## config.mk

```make
export PLATFORM = asap7
export DESIGN_NAME = axis_width_down_bytes
export DESIGN_NICKNAME = d
export VERILOG_FILES = /design/src/rtl/axis_width_down_bytes.sv
export SDC_FILE = /design/constraint.sdc
export NUM_CORES = 1
export LEC_CHECK = 0
export ABC_AREA = 1
export BUFFER_PORTS_ARGS = -buffer_cell BUFx2_ASAP7_75t_R
export CORE_MARGIN = 1
export CORE_UTILIZATION = 40
export CORNER = TC
export DETAILED_ROUTE_END_ITERATION = 6
export GPL_ROUTABILITY_DRIVEN = 0
export PLACE_DENSITY = 0.75
export SKIP_CTS_REPAIR_TIMING = 1
export SYNTH_ARGS = -nofsm -noshare
export SYNTH_HDL_FRONTEND = slang
export SYNTH_SLANG_ARGS = --single-unit
```

## constraint.sdc

```tcl
# times in ps, capacitances in fF
create_clock -name aclk -period 305 [get_ports aclk]
set_input_delay 61 -clock aclk [delete_from_list [all_inputs] [get_ports aclk]]
set_output_delay 61 -clock aclk [all_outputs]
set_load 3 [all_outputs]
```

## src/rtl/axis_width_down_bytes.sv

```systemverilog
// axis_width_down_bytes
//
// Serialises wide AXI-Stream beats from the common-clock FIFO into 8-bit AXI-Stream beats,
// least-significant lane first. Lanes with tkeep=0 are skipped. tlast moves to the last kept
// byte of a tlast beat. A tlast beat with no kept lanes becomes a single null-terminator byte
// (tdata=0, tkeep=0, tlast=1). Packets completed at the output are counted for status.
//
// Ports
//   aclk, aresetn       clock (rising edge), asynchronous active-low reset
//   s_axis_*            wide input stream (tvalid/tready/tdata/tkeep/tlast/tuser)
//   m_axis_*            byte output stream (tvalid/tready/tdata/tkeep/tlast/tuser)
//   pkt_count           output beats handshaken with tlast=1, wrapping
//   busy                holding register still has bytes (or a null terminator) to send
//
// Output payload registers are recomputed from the next holding-register state every cycle.
// They therefore change only when the holding register changes, which keeps them stable
// through a downstream stall.

module axis_width_down_bytes #(
   parameter int unsigned DATA_W    = 32,
   parameter int unsigned KEEP_W    = DATA_W / 8,
   parameter int unsigned USER_W    = 1,
   parameter int unsigned PKT_CNT_W = 16
) (
   input  logic                 aclk,
   input  logic                 aresetn,

   input  logic                 s_axis_tvalid,
   output logic                 s_axis_tready,
   input  logic [DATA_W-1:0]    s_axis_tdata,
   input  logic [KEEP_W-1:0]    s_axis_tkeep,
   input  logic                 s_axis_tlast,
   input  logic [USER_W-1:0]    s_axis_tuser,

   output logic                 m_axis_tvalid,
   input  logic                 m_axis_tready,
   output logic [7:0]           m_axis_tdata,
   output logic                 m_axis_tkeep,
   output logic                 m_axis_tlast,
   output logic [USER_W-1:0]    m_axis_tuser,

   output logic [PKT_CNT_W-1:0] pkt_count,
   output logic                 busy
);

   localparam logic [KEEP_W-1:0]    KeepOne = KEEP_W'(1);
   localparam logic [PKT_CNT_W-1:0] CntOne  = PKT_CNT_W'(1);

   // Holding register
   logic [DATA_W-1:0] data_q, data_d;
   logic [KEEP_W-1:0] rem_q, rem_d;
   logic              last_q, last_d;
   logic              null_q, null_d;
   logic [USER_W-1:0] user_q, user_d;

   // Output payload registers
   logic [7:0]        out_data_q, out_data_d;
   logic              out_keep_q, out_keep_d;
   logic              out_last_q, out_last_d;
   logic [USER_W-1:0] out_user_q, out_user_d;

   logic [PKT_CNT_W-1:0] cnt_q, cnt_d;

   logic              hold_busy;
   logic              cur_final;
   logic [KEEP_W-1:0] cur_lane;
   logic              in_hs;
   logic              out_hs;

   function automatic logic is_onehot(input logic [KEEP_W-1:0] v);
      return (v != '0) && ((v & (v - KeepOne)) == '0);
   endfunction

   assign hold_busy = (rem_q != '0) || null_q;

   // Isolate the lowest set bit of the remaining-lane mask.
   assign cur_lane  = rem_q & (~rem_q + KeepOne);

   // A pending null terminator is always the final (and only) byte of its beat.
   assign cur_final = null_q || is_onehot(rem_q);

   assign out_hs        = hold_busy && m_axis_tready;
   assign s_axis_tready = aresetn && (!hold_busy || (out_hs && cur_final));
   assign in_hs         = s_axis_tvalid && s_axis_tready;

   // Next holding-register state
   always_comb begin
      data_d = data_q;
      rem_d  = rem_q;
      last_d = last_q;
      null_d = null_q;
      user_d = user_q;

      if (out_hs) begin
         rem_d  = rem_q & ~cur_lane;
         null_d = 1'b0;
      end

      // A new beat only arrives when the holding register is empty or its final byte is
      // leaving this cycle, so loading unconditionally overrides the drain update above.
      if (in_hs) begin
         data_d = s_axis_tdata;
         rem_d  = s_axis_tkeep;
         last_d = s_axis_tlast;
         user_d = s_axis_tuser;
         null_d = (s_axis_tkeep == '0) && s_axis_tlast;
      end
   end

   // Next output payload, taken from the lowest remaining lane of the next holding state
   always_comb begin
      out_data_d = 8'h00;
      out_keep_d = 1'b0;
      out_last_d = 1'b0;
      out_user_d = '0;

      if (null_d) begin
         out_last_d = 1'b1;
         out_user_d = user_d;
      end else if (rem_d != '0) begin
         out_keep_d = 1'b1;
         out_last_d = last_d && is_onehot(rem_d);
         out_user_d = user_d;
         // Descending scan so the lowest set lane is the one that sticks.
         for (int k = int'(KEEP_W) - 1; k >= 0; k--) begin
            if (rem_d[k]) begin
               out_data_d = data_d[8*k +: 8];
            end
         end
      end
   end

   // Packet counter
   always_comb begin
      cnt_d = cnt_q;
      if (out_hs && out_last_q) begin
         cnt_d = cnt_q + CntOne;
      end
   end

   always_ff @(posedge aclk or negedge aresetn) begin
      if (!aresetn) begin
         data_q     <= '0;
         rem_q      <= '0;
         last_q     <= 1'b0;
         null_q     <= 1'b0;
         user_q     <= '0;
         out_data_q <= 8'h00;
         out_keep_q <= 1'b0;
         out_last_q <= 1'b0;
         out_user_q <= '0;
         cnt_q      <= '0;
      end else begin
         data_q     <= data_d;
         rem_q      <= rem_d;
         last_q     <= last_d;
         null_q     <= null_d;
         user_q     <= user_d;
         out_data_q <= out_data_d;
         out_keep_q <= out_keep_d;
         out_last_q <= out_last_d;
         out_user_q <= out_user_d;
         cnt_q      <= cnt_d;
      end
   end

   assign m_axis_tvalid = hold_busy;
   assign m_axis_tdata  = out_data_q;
   assign m_axis_tkeep  = out_keep_q;
   assign m_axis_tlast  = out_last_q;
   assign m_axis_tuser  = out_user_q;
   assign pkt_count     = cnt_q;
   assign busy          = hold_busy;

endmodule

```

# Word level (Yosys, flattened, before mapping)
# Cells that the tools add are included.
[word_totals]
regBits = 66
latchBits = 0
ram_bits = 0
rom_bits = 0
inputBits = 42
out_inout_bits = 30
wordCells = 57
mem_count = 0
[classes]
add_sub_neg = 4
multipliers = 0
n_div = 0
magnitude_cmp = 0
eq_ne = 0
shifts = 0
mux = 19
bitwise = 6
n_reduce_logical = 18
[op_table]
columns = ["cell", "n"]
rows = [
  ["$mux W8", 6],
  ["$mux W32", 1],
  ["$add A16 B1 Y16 const B", 1],
  ["$and A4 B4 Y4", 4],
  ["$logic_not A4 Y1", 3],
  ["$mux W1", 10],
  ["$logic_and A1 B1 Y1", 9],
  ["$mux W4", 2],
  ["$not A4 Y4", 2],
  ["$reduce_bool A4 Y1", 2],
  ["$sub A4 B1 Y4 const B", 2],
  ["$add A4 B1 Y4 const B", 1],
  ["$logic_or A1 B1 Y1", 3],
  ["$logic_not A1 Y1", 1],
]

# Depth between registers and ports, before layout
# Gate-level depths: netlist of run 1.
[depth]
word_depth = 17
ltp_mapped = 13
mapped_depth_nobuf = 12

# Worst setup path before layout of run 1
# No wires, ideal clock.
[synth_timing]
path_kind = "reg2reg"
from = "register rem_q[0]"
to = "register out_data_q[6], in the netlist m_axis_tdata[6]"
setup_time_ps = 25.8
arrival_ps = 328.9
required_ps = 279.2
setup_slack_ps = -49.7
path_stages_with_launch = 14
path_buffers = 2
period_less_slack_ps = 354.7
path_cell_list = "DFFASRHQNx1 NAND2x2 OAI21x1 NAND2x1 AOI21x1 OAI21x1 NOR2x1 BUFx6f AOI21x1 INVx3 BUFx12f AOI21x1 OAI21x1 AOI21x1"
[synth_via]
word_cells_on_any_way = 30
cone_classes = "add/sub: 2; mux: 11; bitwise: 5; reduce/logical: 12"
[synth_lines]
columns = ["item", "line", "rtl"]
rows = [
  ["start: declaration", "51", "logic [KEEP_W-1:0] rem_q, rem_d;"],
  ["start signal: assignment", "155", "rem_q <= rem_d;"],
  ["$sub A4 B1 Y4", "71", "return (v != '0) && ((v & (v - KeepOne)) == '0);"],
  ["$and A4 B4 Y4", "71", ""],
  ["$logic_not A4 Y1", "71", ""],
  ["$logic_and A1 B1 Y1", "71", ""],
  ["$logic_or A1 B1 Y1", "80", "assign cur_final = null_q || is_onehot(rem_q);"],
  ["$logic_and A1 B1 Y1", "83", "assign s_axis_tready = aresetn && (!hold_busy || (out_hs && cur_final));"],
  ["$logic_or A1 B1 Y1", "83", ""],
  ["$logic_and A1 B1 Y1", "83", ""],
  ["$logic_and A1 B1 Y1", "84", "assign in_hs = s_axis_tvalid && s_axis_tready;"],
  ["$mux W4 (*)", "101", "if (in_hs) begin"],
  ["net rem_d[0]", "51", ""],
  ["$reduce_bool A4 Y1 or $mux W8 (tied branches)", "120, 126", ""],
  ["$mux W8 (*)", "120", "end else if (rem_d != '0) begin"],
  ["$mux W8 (*)", "117", "if (null_d) begin"],
  ["net out_data_d[6]", "57", "logic [7:0] out_data_q, out_data_d;"],
  ["end signal: assignment", "159", "out_data_q <= out_data_d;"],
  ["end: declaration", "57", ""],
]
# The timed path passes the listed nets; every way through them passes the cells marked *.
# A chain may end at the register's enable or synchronous reset.

# Worst setup path in the final report of run 1
[layout_timing]
from = "register rem_q[1]"
to = "output port s_axis_tready"
[layout_via]
elab_chain_len = 8
word_cells_on_any_way = 12
cone_classes = "add/sub: 1; bitwise: 1; reduce/logical: 10"
[layout_rtl]
columns = ["item", "line", "rtl"]
rows = [
  ["$sub A4 B1 Y4", "71", ""],
  ["$and A4 B4 Y4", "71", ""],
  ["$logic_not A4 Y1", "71", ""],
  ["$logic_and A1 B1 Y1", "71", ""],
  ["$logic_or A1 B1 Y1", "80", ""],
  ["$logic_and A1 B1 Y1", "83", ""],
  ["$logic_or A1 B1 Y1 (*)", "83", ""],
  ["$logic_and A1 B1 Y1 (*)", "83", ""],
  ["end: declaration", "29", "output logic s_axis_tready,"],
]
# Mark *: on every way between the ends. The rest lies on a longest branch, timed or not.

==> qor.txt, run 1 <==
========================================================================================
Result of the run                                                           finished, violations left
Failing checks                                                              setup timing
Proportion of layout cells with a drive suffix above 1                            0.3387
Maximum number of pins on one net before global-route repair                          67
Via-to-Cell Ratio                                                                  5.814
Static Leak                                                                     53.93 nW
TritonCTS clock tree                                                                done
Wire length on M3                                                                 556 um
Placed cell area                                                               65.51 um2
Cell accounting for the most synthesized area                               DFFASRHQNx1_ASAP7_75t_R
Overall global routing resource usage                                            0.07237
Period minus WS final                                                           368.8 ps
Avg Cell Area, Syn                                                            0.1458 um2
Power density over cell area                                                20660 nW/um2
Post-detailed-routing wire length                                                1098 um
Worst rel slew slack                                                              0.3714
Yosys warning count                                                                    1
Finish-stage setup viols                                                              49
Area growth from synthesis to final layout                                        35.14%
Number of buffer cells added on primary ports                                         71
Initial Util                                                                      0.4088
Number of nets in the layout                                                         592
Number of buffers created by CTS                                                       9
Net load switching power                                                        609.5 uW
Reg power frac                                                                     0.324
Row cnt                                                                               42
Final HPWL from detailed placement                                              814.2 um
Num Clock Sinks                                                                       66
Die ar.                                                                        182.7 um2
Required time of the critical path                                                244 ps
M2 layer wirelength in the final routing                                          404 um
Cell internal pwr                                                               872.5 uW
Residual overflow from global routing                                                  0
Clk slew on worst S/H paths                                                        22 ps
Total power                                                                     1.482 mW
Core footprint                                                                 129.8 um2
Post-Synthesis Cell Area                                                       53.07 um2
Number of storage elements in the synthesis netlist                                   66
DP Worst Slack                                                                 -30.53 ps
Number of vias in the routed layout                                                 3715
WL/cell                                                                         1.718 um
Chip Height                                                                     13.52 um
Net switching share of the total power                                            0.4112
Clock group share of total power                                                   0.126
Portion of the clock cycle consumed by the worst path in the final layout          1.209
Final slew viol count                                                                  0
Global-route wire length before repair                                           1662 um
Iteration-0 DRC count of the detailed router                                          65
Crit path capture type                                                      primary output
Drt drc                                                                                0
Final critical-path setup slack                                                -63.79 ps
Crit path arrival time                                                            308 ps
Clk_skew                                                                        4.395 ps
Die Span X                                                                      13.52 um
Filler cells                                                                         639
Share of the synthesized area in the top cell type                                0.4714
Antenna Violating Nets Remaining                                                       0
Latest clock arrival within the worst-skew pair                                    63 ps
Amount of wire on M4 after detailed routing                                        97 um
Top cells by area, synth                                                    DFFASRHQNx1_ASAP7_75t_R, OAI21x1_ASAP7_75t_R, NAND2x1_ASAP7_75t_R, INVx1_ASAP7_75t_R, AOI21x1_ASAP7_75t_R
Gate count of the mapped netlist                                                     364
Maximum level of the CTS H-tree                                                        3
Number of primary I/O pins                                                            72
Sequential share of the synthesized area                                          0.4714
Worst min-delay path class                                                        in2reg
Max Cap Viol                                                                           0
Largest fanout of any net on the critical path                                         4
Unrepaired setup endpoints after global routing                                     true
Total non-filler cell area in the finished layout                              71.72 um2
Combinational Power Share                                                          0.550
IR drop worst, VDD                                                            0.005032 V
Maximum buffer depth of the clock tree                                                 2
Distinct cell type count of the synthesized netlist                                   25
Vias in the first global route                                                      3469
Number of hold violations in the final report                                          0
Achievable Freq                                                                2.712 GHz
Class of the most critical setup path                                            reg2out
First-pass detailed-route iteration total                                              3
Startpoint class of the critical path                                           register
Antenna diode instance count                                                           0
Root cell of the clock tree                                                 BUFx4_ASAP7_75t_R
Worst-margin pin slew                                                           201.1 ps
========================================================================================
[through the flow]
| stage | hold WS [ps] | setup TNS (ps) | instances | util |
|---|---|---|---|---|
| after floorplan | 39.84 | -569.6 | 429 | - |
| after global routing | 14.66 | -1421 | 639 | 0.5524 |
| final | 18.32 | -928.6 | 639 | 0.5524 |
| after detailed placement | 60.08 | -402.8 | 601 | 0.5046 |
| after CTS | 18.70 | -554.6 | 617 | 0.5182 |
| after global placement | 59.30 | -266.1 | 601 | 0.5046 |
[power by group through the flow]
stage	registers (mW)	clock network, mW	logic [mW]
floorplan	0.474	0	0.575
global placement	0.478	0	0.718
detailed placement	0.481	0	0.726
CTS	0.473	0.189	0.729
global route	0.486	0.199	0.855
finish	0.480	0.187	0.815
[flip-flops by register name, summed over array words and instances (netlist names)]
register,flops
null_q,1
m_axis_tkeep,1
m_axis_tlast,1
m_axis_tdata,8
pkt_count,16
last_q,1
data_q,32
user_q,1
m_axis_tuser,1
rem_q,4
[path summary, 6_finish.rpt]
path / cells after the start / from / slack (ps) / end
min in group asynchronous: 2 / aresetn / 57 / pkt_count[8]
max reg2reg: 12 / rem_q[1] / -58 / m_axis_tdata[2]
min reg2reg: 1 / pkt_count[11] / 60 / pkt_count[11]
min: 3 / s_axis_tdata[14] / 18 / data_q[14]
max: 9 / rem_q[1] / -64 / s_axis_tready
max in group asynchronous: 2 / aresetn / 200 / data_q[10]
[cells by family (layout without fill, tap and decap cells)]
logic type	after synthesis	after routing	share of synthesized area
AOI/OAI and AO/OA	108	108	0.2258
and+or+nand+nor	91	91	0.1758
buffers and inverters	86	212	0.08984
DFF	66	66	0.4714
xor gates and xnor gates	12	12	0.03626
other	1	66	0.0008242
[final cells by class]
cell class	count	area (um2)	share of cell area
flip-flops and latches	66	25.02	0.3489
well taps	84	2.449	0.03415
repair buffers	126	12.12	0.1689
inverters	69	3.193	0.04452
tie cells	66	2.887	0.04025
clock buffers	15	1.691	0.02358
repair inverters	1	0.05832	0.0008132
multi-input cells	211	24.23	0.3379
clock inverters	1	0.07290	0.001016
[layout by cell type (no fill, tap or decap), types with 2 or more instances in the layout]
| master | n |
|---|---|
| BUFx2_ASAP7_75t_R | 71 |
| DFFASRHQNx1_ASAP7_75t_R | 66 |
| TIEHIx1_ASAP7_75t_R | 66 |
| INVx1_ASAP7_75t_R | 63 |
| OAI21x1_ASAP7_75t_R | 63 |
| BUFx3_ASAP7_75t_R | 33 |
| NAND2x1_ASAP7_75t_R | 26 |
| AOI21x1_ASAP7_75t_R | 22 |
| NOR2x1_ASAP7_75t_R | 20 |
| AO21x1_ASAP7_75t_R | 19 |
| BUFx6f_ASAP7_75t_R | 17 |
| NAND2x2_ASAP7_75t_R | 14 |
| NOR3x1_ASAP7_75t_R | 12 |
| XOR2x2_ASAP7_75t_R | 11 |
| BUFx4_ASAP7_75t_R | 10 |
| BUFx12f_ASAP7_75t_R | 6 |
| INVx3_ASAP7_75t_R | 4 |
| NOR2x2_ASAP7_75t_R | 4 |
| NAND3x1_ASAP7_75t_R | 4 |
| OA21x2_ASAP7_75t_R | 4 |
| AND3x1_ASAP7_75t_R | 3 |
| INVx2_ASAP7_75t_R | 3 |
| AND2x2_ASAP7_75t_R | 3 |
| OR4x1_ASAP7_75t_R | 2 |
| BUFx8_ASAP7_75t_R | 2 |
[cells in the mapped netlist (all sizes together)]
library cell,count
XNOR2,1
INV,69
NAND2,40
OAI21,63
AO21,19
NAND3,4
OR3,1
AND2,3
OR2,1
TIEHI,1
AOI21,22
DFFASRHQN,66
OR4,2
AND3,4
XOR2,11
NOR3,12
NOR2,24
OA21,4
BUF,17
[worst max-delay path: stages, from the launching register on]
cell and delay (ps):
DFFASRHQNx1_ASAP7_75t_R 83, AOI21x1_ASAP7_75t_R 26, NOR2x1_ASAP7_75t_R 22, NAND2x1_ASAP7_75t_R 19
AOI21x1_ASAP7_75t_R 14, OAI21x1_ASAP7_75t_R 20, BUFx6f_ASAP7_75t_R 22, BUFx12f_ASAP7_75t_R 16
INVx3_ASAP7_75t_R 5, BUFx6f_ASAP7_75t_R 16
[layer usage]
layer  vias up  global-route usage  part of all wire
M5           0             0.02909             0.036
M6           0                   0                 0
M1        1447                   -                 -
M3         188              0.1383              0.51
M7           -                   0                 0
M2        2036              0.1634              0.37
M4          44             0.02583             0.088
Note: power is estimated with default switching activity, not from simulation.
==> run 2, diff against run 1 <==
CELL_PAD_IN_SITES_DETAIL_PLACEMENT = 0   (was not set)
CELL_PAD_IN_SITES_GLOBAL_PLACEMENT = 1   (was not set)
PLACE_DENSITY = 0.87   (was 0.75)
==> qor.txt, run 2 (synthesized netlist as in run 1, its figures left out) <==
========================================================================================
Class of the most critical setup path                                            reg2out
Minimum hold slack                                                              9.893 ps
Maximum number of pins on one net before global-route repair                          62
Reg-to-reg endpoint                                                         m_axis_tlast
Die ar.                                                                        182.7 um2
Required time of the critical path                                                244 ps
Initial Util                                                                      0.4088
Core footprint                                                                 129.8 um2
Max Cap Viol                                                                           0
Clk slew on worst S/H paths                                                        22 ps
Residual overflow from global routing                                                  0
M2 layer wirelength in the final routing                                          401 um
DR top layer                                                                          M5
First-pass detailed-route iteration total                                              6
Latest clock arrival within the worst-skew pair                                    62 ps
Post-detailed-routing wire length                                                1084 um
Portion of the clock cycle consumed by the worst path in the final layout          1.218
Power density over cell area                                                20670 nW/um2
Top library cells by usage in the layout, fill and taps aside               BUFx2_ASAP7_75t_R, DFFASRHQNx1_ASAP7_75t_R, TIEHIx1_ASAP7_75t_R
TritonCTS clock tree                                                                done
Antenna Violating Nets Remaining                                                       0
Amount of wire on M4 after detailed routing                                        92 um
WL/cell                                                                         1.668 um
Crit path capture type                                                      primary output
Failing checks                                                              setup timing
Final HPWL from detailed placement                                              823.3 um
Critical R2R Launch                                                             rem_q[0]
Largest fanout of any net on the critical path                                         5
Period minus WS final                                                           371.3 ps
Most common library cell in the layout ignoring fill and taps               BUFx2_ASAP7_75t_R
Die Span X                                                                      13.52 um
Number of buffers created by CTS                                                       9
Depth of the worst register-to-register path                                          12
Root cell of the clock tree                                                 BUFx4_ASAP7_75t_R
Worst min-delay path class                                                      in2async
Global-route wire length before repair                                           1693 um
Crit path arrival time                                                            310 ps
Max FFs per register                                                                  32
Number of nets in the layout                                                         603
IR drop worst, VDD                                                            0.005188 V
Final slew viol count                                                                  0
Worst-margin pin slew                                                           213.5 ps
Row cnt                                                                               42
Maximum level of the CTS H-tree                                                        3
Achievable Freq                                                                2.693 GHz
Via-to-Cell Ratio                                                                  5.802
Vias in the first global route                                                      3580
Startpoint class of the critical path                                           register
Number of primary I/O pins                                                            72
Maximum buffer depth of the clock tree                                                 2
Proportion of layout cells with a drive suffix above 1                            0.3675
Iteration-0 DRC count of the detailed router                                          55
Worst rel slew slack                                                              0.3329
Drt drc                                                                                0
Minimum setup slack among reg-to-reg paths                                        -56 ps
Number of vias in the routed layout                                                 3771
Antenna diode instance count                                                           0
DP Worst Slack                                                                 -34.08 ps
Number of buffer cells added on primary ports                                         71
Number of hold violations in the final report                                          0
Final-layout setup total negative slack                                         -1079 ps
Clk_skew                                                                        3.592 ps
Num Clock Sinks                                                                       66
Finish-stage setup viols                                                              60
Unrepaired setup endpoints after global routing                                     true
Finished Layout Cells                                                                650
Final critical-path setup slack                                                -66.34 ps
Placed instance count                                                                610
Most flop-heavy register                                                          data_q
Static Leak                                                                     57.79 nW
Area growth from synthesis to final layout                                        39.45%
Result of the run                                                           finished, violations left
Overall global routing resource usage                                            0.07378
Total power                                                                     1.530 mW
Chip Height                                                                     13.52 um
Wire length on M3                                                                 548 um
========================================================================================
==> run 2: cell types whose count changed in the layout (fill, tap and decap cells not counted) <==
cell	delta
NAND2x1_ASAP7_75t_R	-5
NAND2x2_ASAP7_75t_R	+5
BUFx3_ASAP7_75t_R	+4
BUFx12f_ASAP7_75t_R	+3
NOR3x1_ASAP7_75t_R	-3
NOR3x2_ASAP7_75t_R	+3
BUFx6f_ASAP7_75t_R	+2
INVx2_ASAP7_75t_R	+2
INVx4_ASAP7_75t_R	+2
BUFx2_ASAP7_75t_R	-1
INVx1_ASAP7_75t_R	-1
==> run 2: layer usage <==
metal,up-vias,global-route usage
M4,48,0.02628
M6,0,0
M5,0,0.02862
M2,2063,0.1602
M7,-,0
M3,194,0.1473
M1,1466,-
==> run 2: critical path: stages (launching register included) <==
cell and delay (ps):
DFFASRHQNx1_ASAP7_75t_R 85, AOI21x1_ASAP7_75t_R 25, NOR2x1_ASAP7_75t_R 22, NAND2x1_ASAP7_75t_R 19
AOI21x1_ASAP7_75t_R 14, OAI21x1_ASAP7_75t_R 20, BUFx6f_ASAP7_75t_R 23, BUFx12f_ASAP7_75t_R 16
INVx3_ASAP7_75t_R 6, BUFx6f_ASAP7_75t_R 16
==> run 2: layout make-up <==
cell class                 count  area (um2)
tie                           66       2.887
inverter                      69       3.193
sequential                    66       25.02
multi-input combinational    211       24.92
timing repair inverter         2      0.1312
fill                         642       55.81
clock inverter                 3      0.2479
timing repair buffer         136       13.62
tap                           84       2.449
clock buffer                  13       1.545
==> run 2: worst max path at each step <==
stage,slack (ps),startpoint,endpoint,depth (start not counted)
2_1_floorplan,-48,rem_q[0],m_axis_tlast,11
4_1_cts,-90,rem_q[0],s_axis_tready,9
3_5_place_dp,-34,rem_q[0],m_axis_tdata[5],11
3_3_place_gp,-28,rem_q[0],m_axis_tdata[5],11
5_1_grt,-77,rem_q[0],s_axis_tready,9
6_report,-66,rem_q[0],s_axis_tready,9
==> run 2: where the power goes <==
part	internal, mW	switching, mW	total [mW]
registers	0.410	0.0728	0.483
clock network	0.0958	0.0934	0.189
logic	0.393	0.466	0.858
total	0.898	0.632	1.53
==> run 2: metrics by stage <==
stage | util | instance area (um2)
6_report | 0.5701 | 74.01
5_1_grt | 0.5701 | 74.01
4_1_cts | 0.5249 | 68.15
3_5_place_dp | 0.5111 | 66.35
3_3_place_gp | 0.5111 | 66.35
2_1_floorplan | - | 56.05
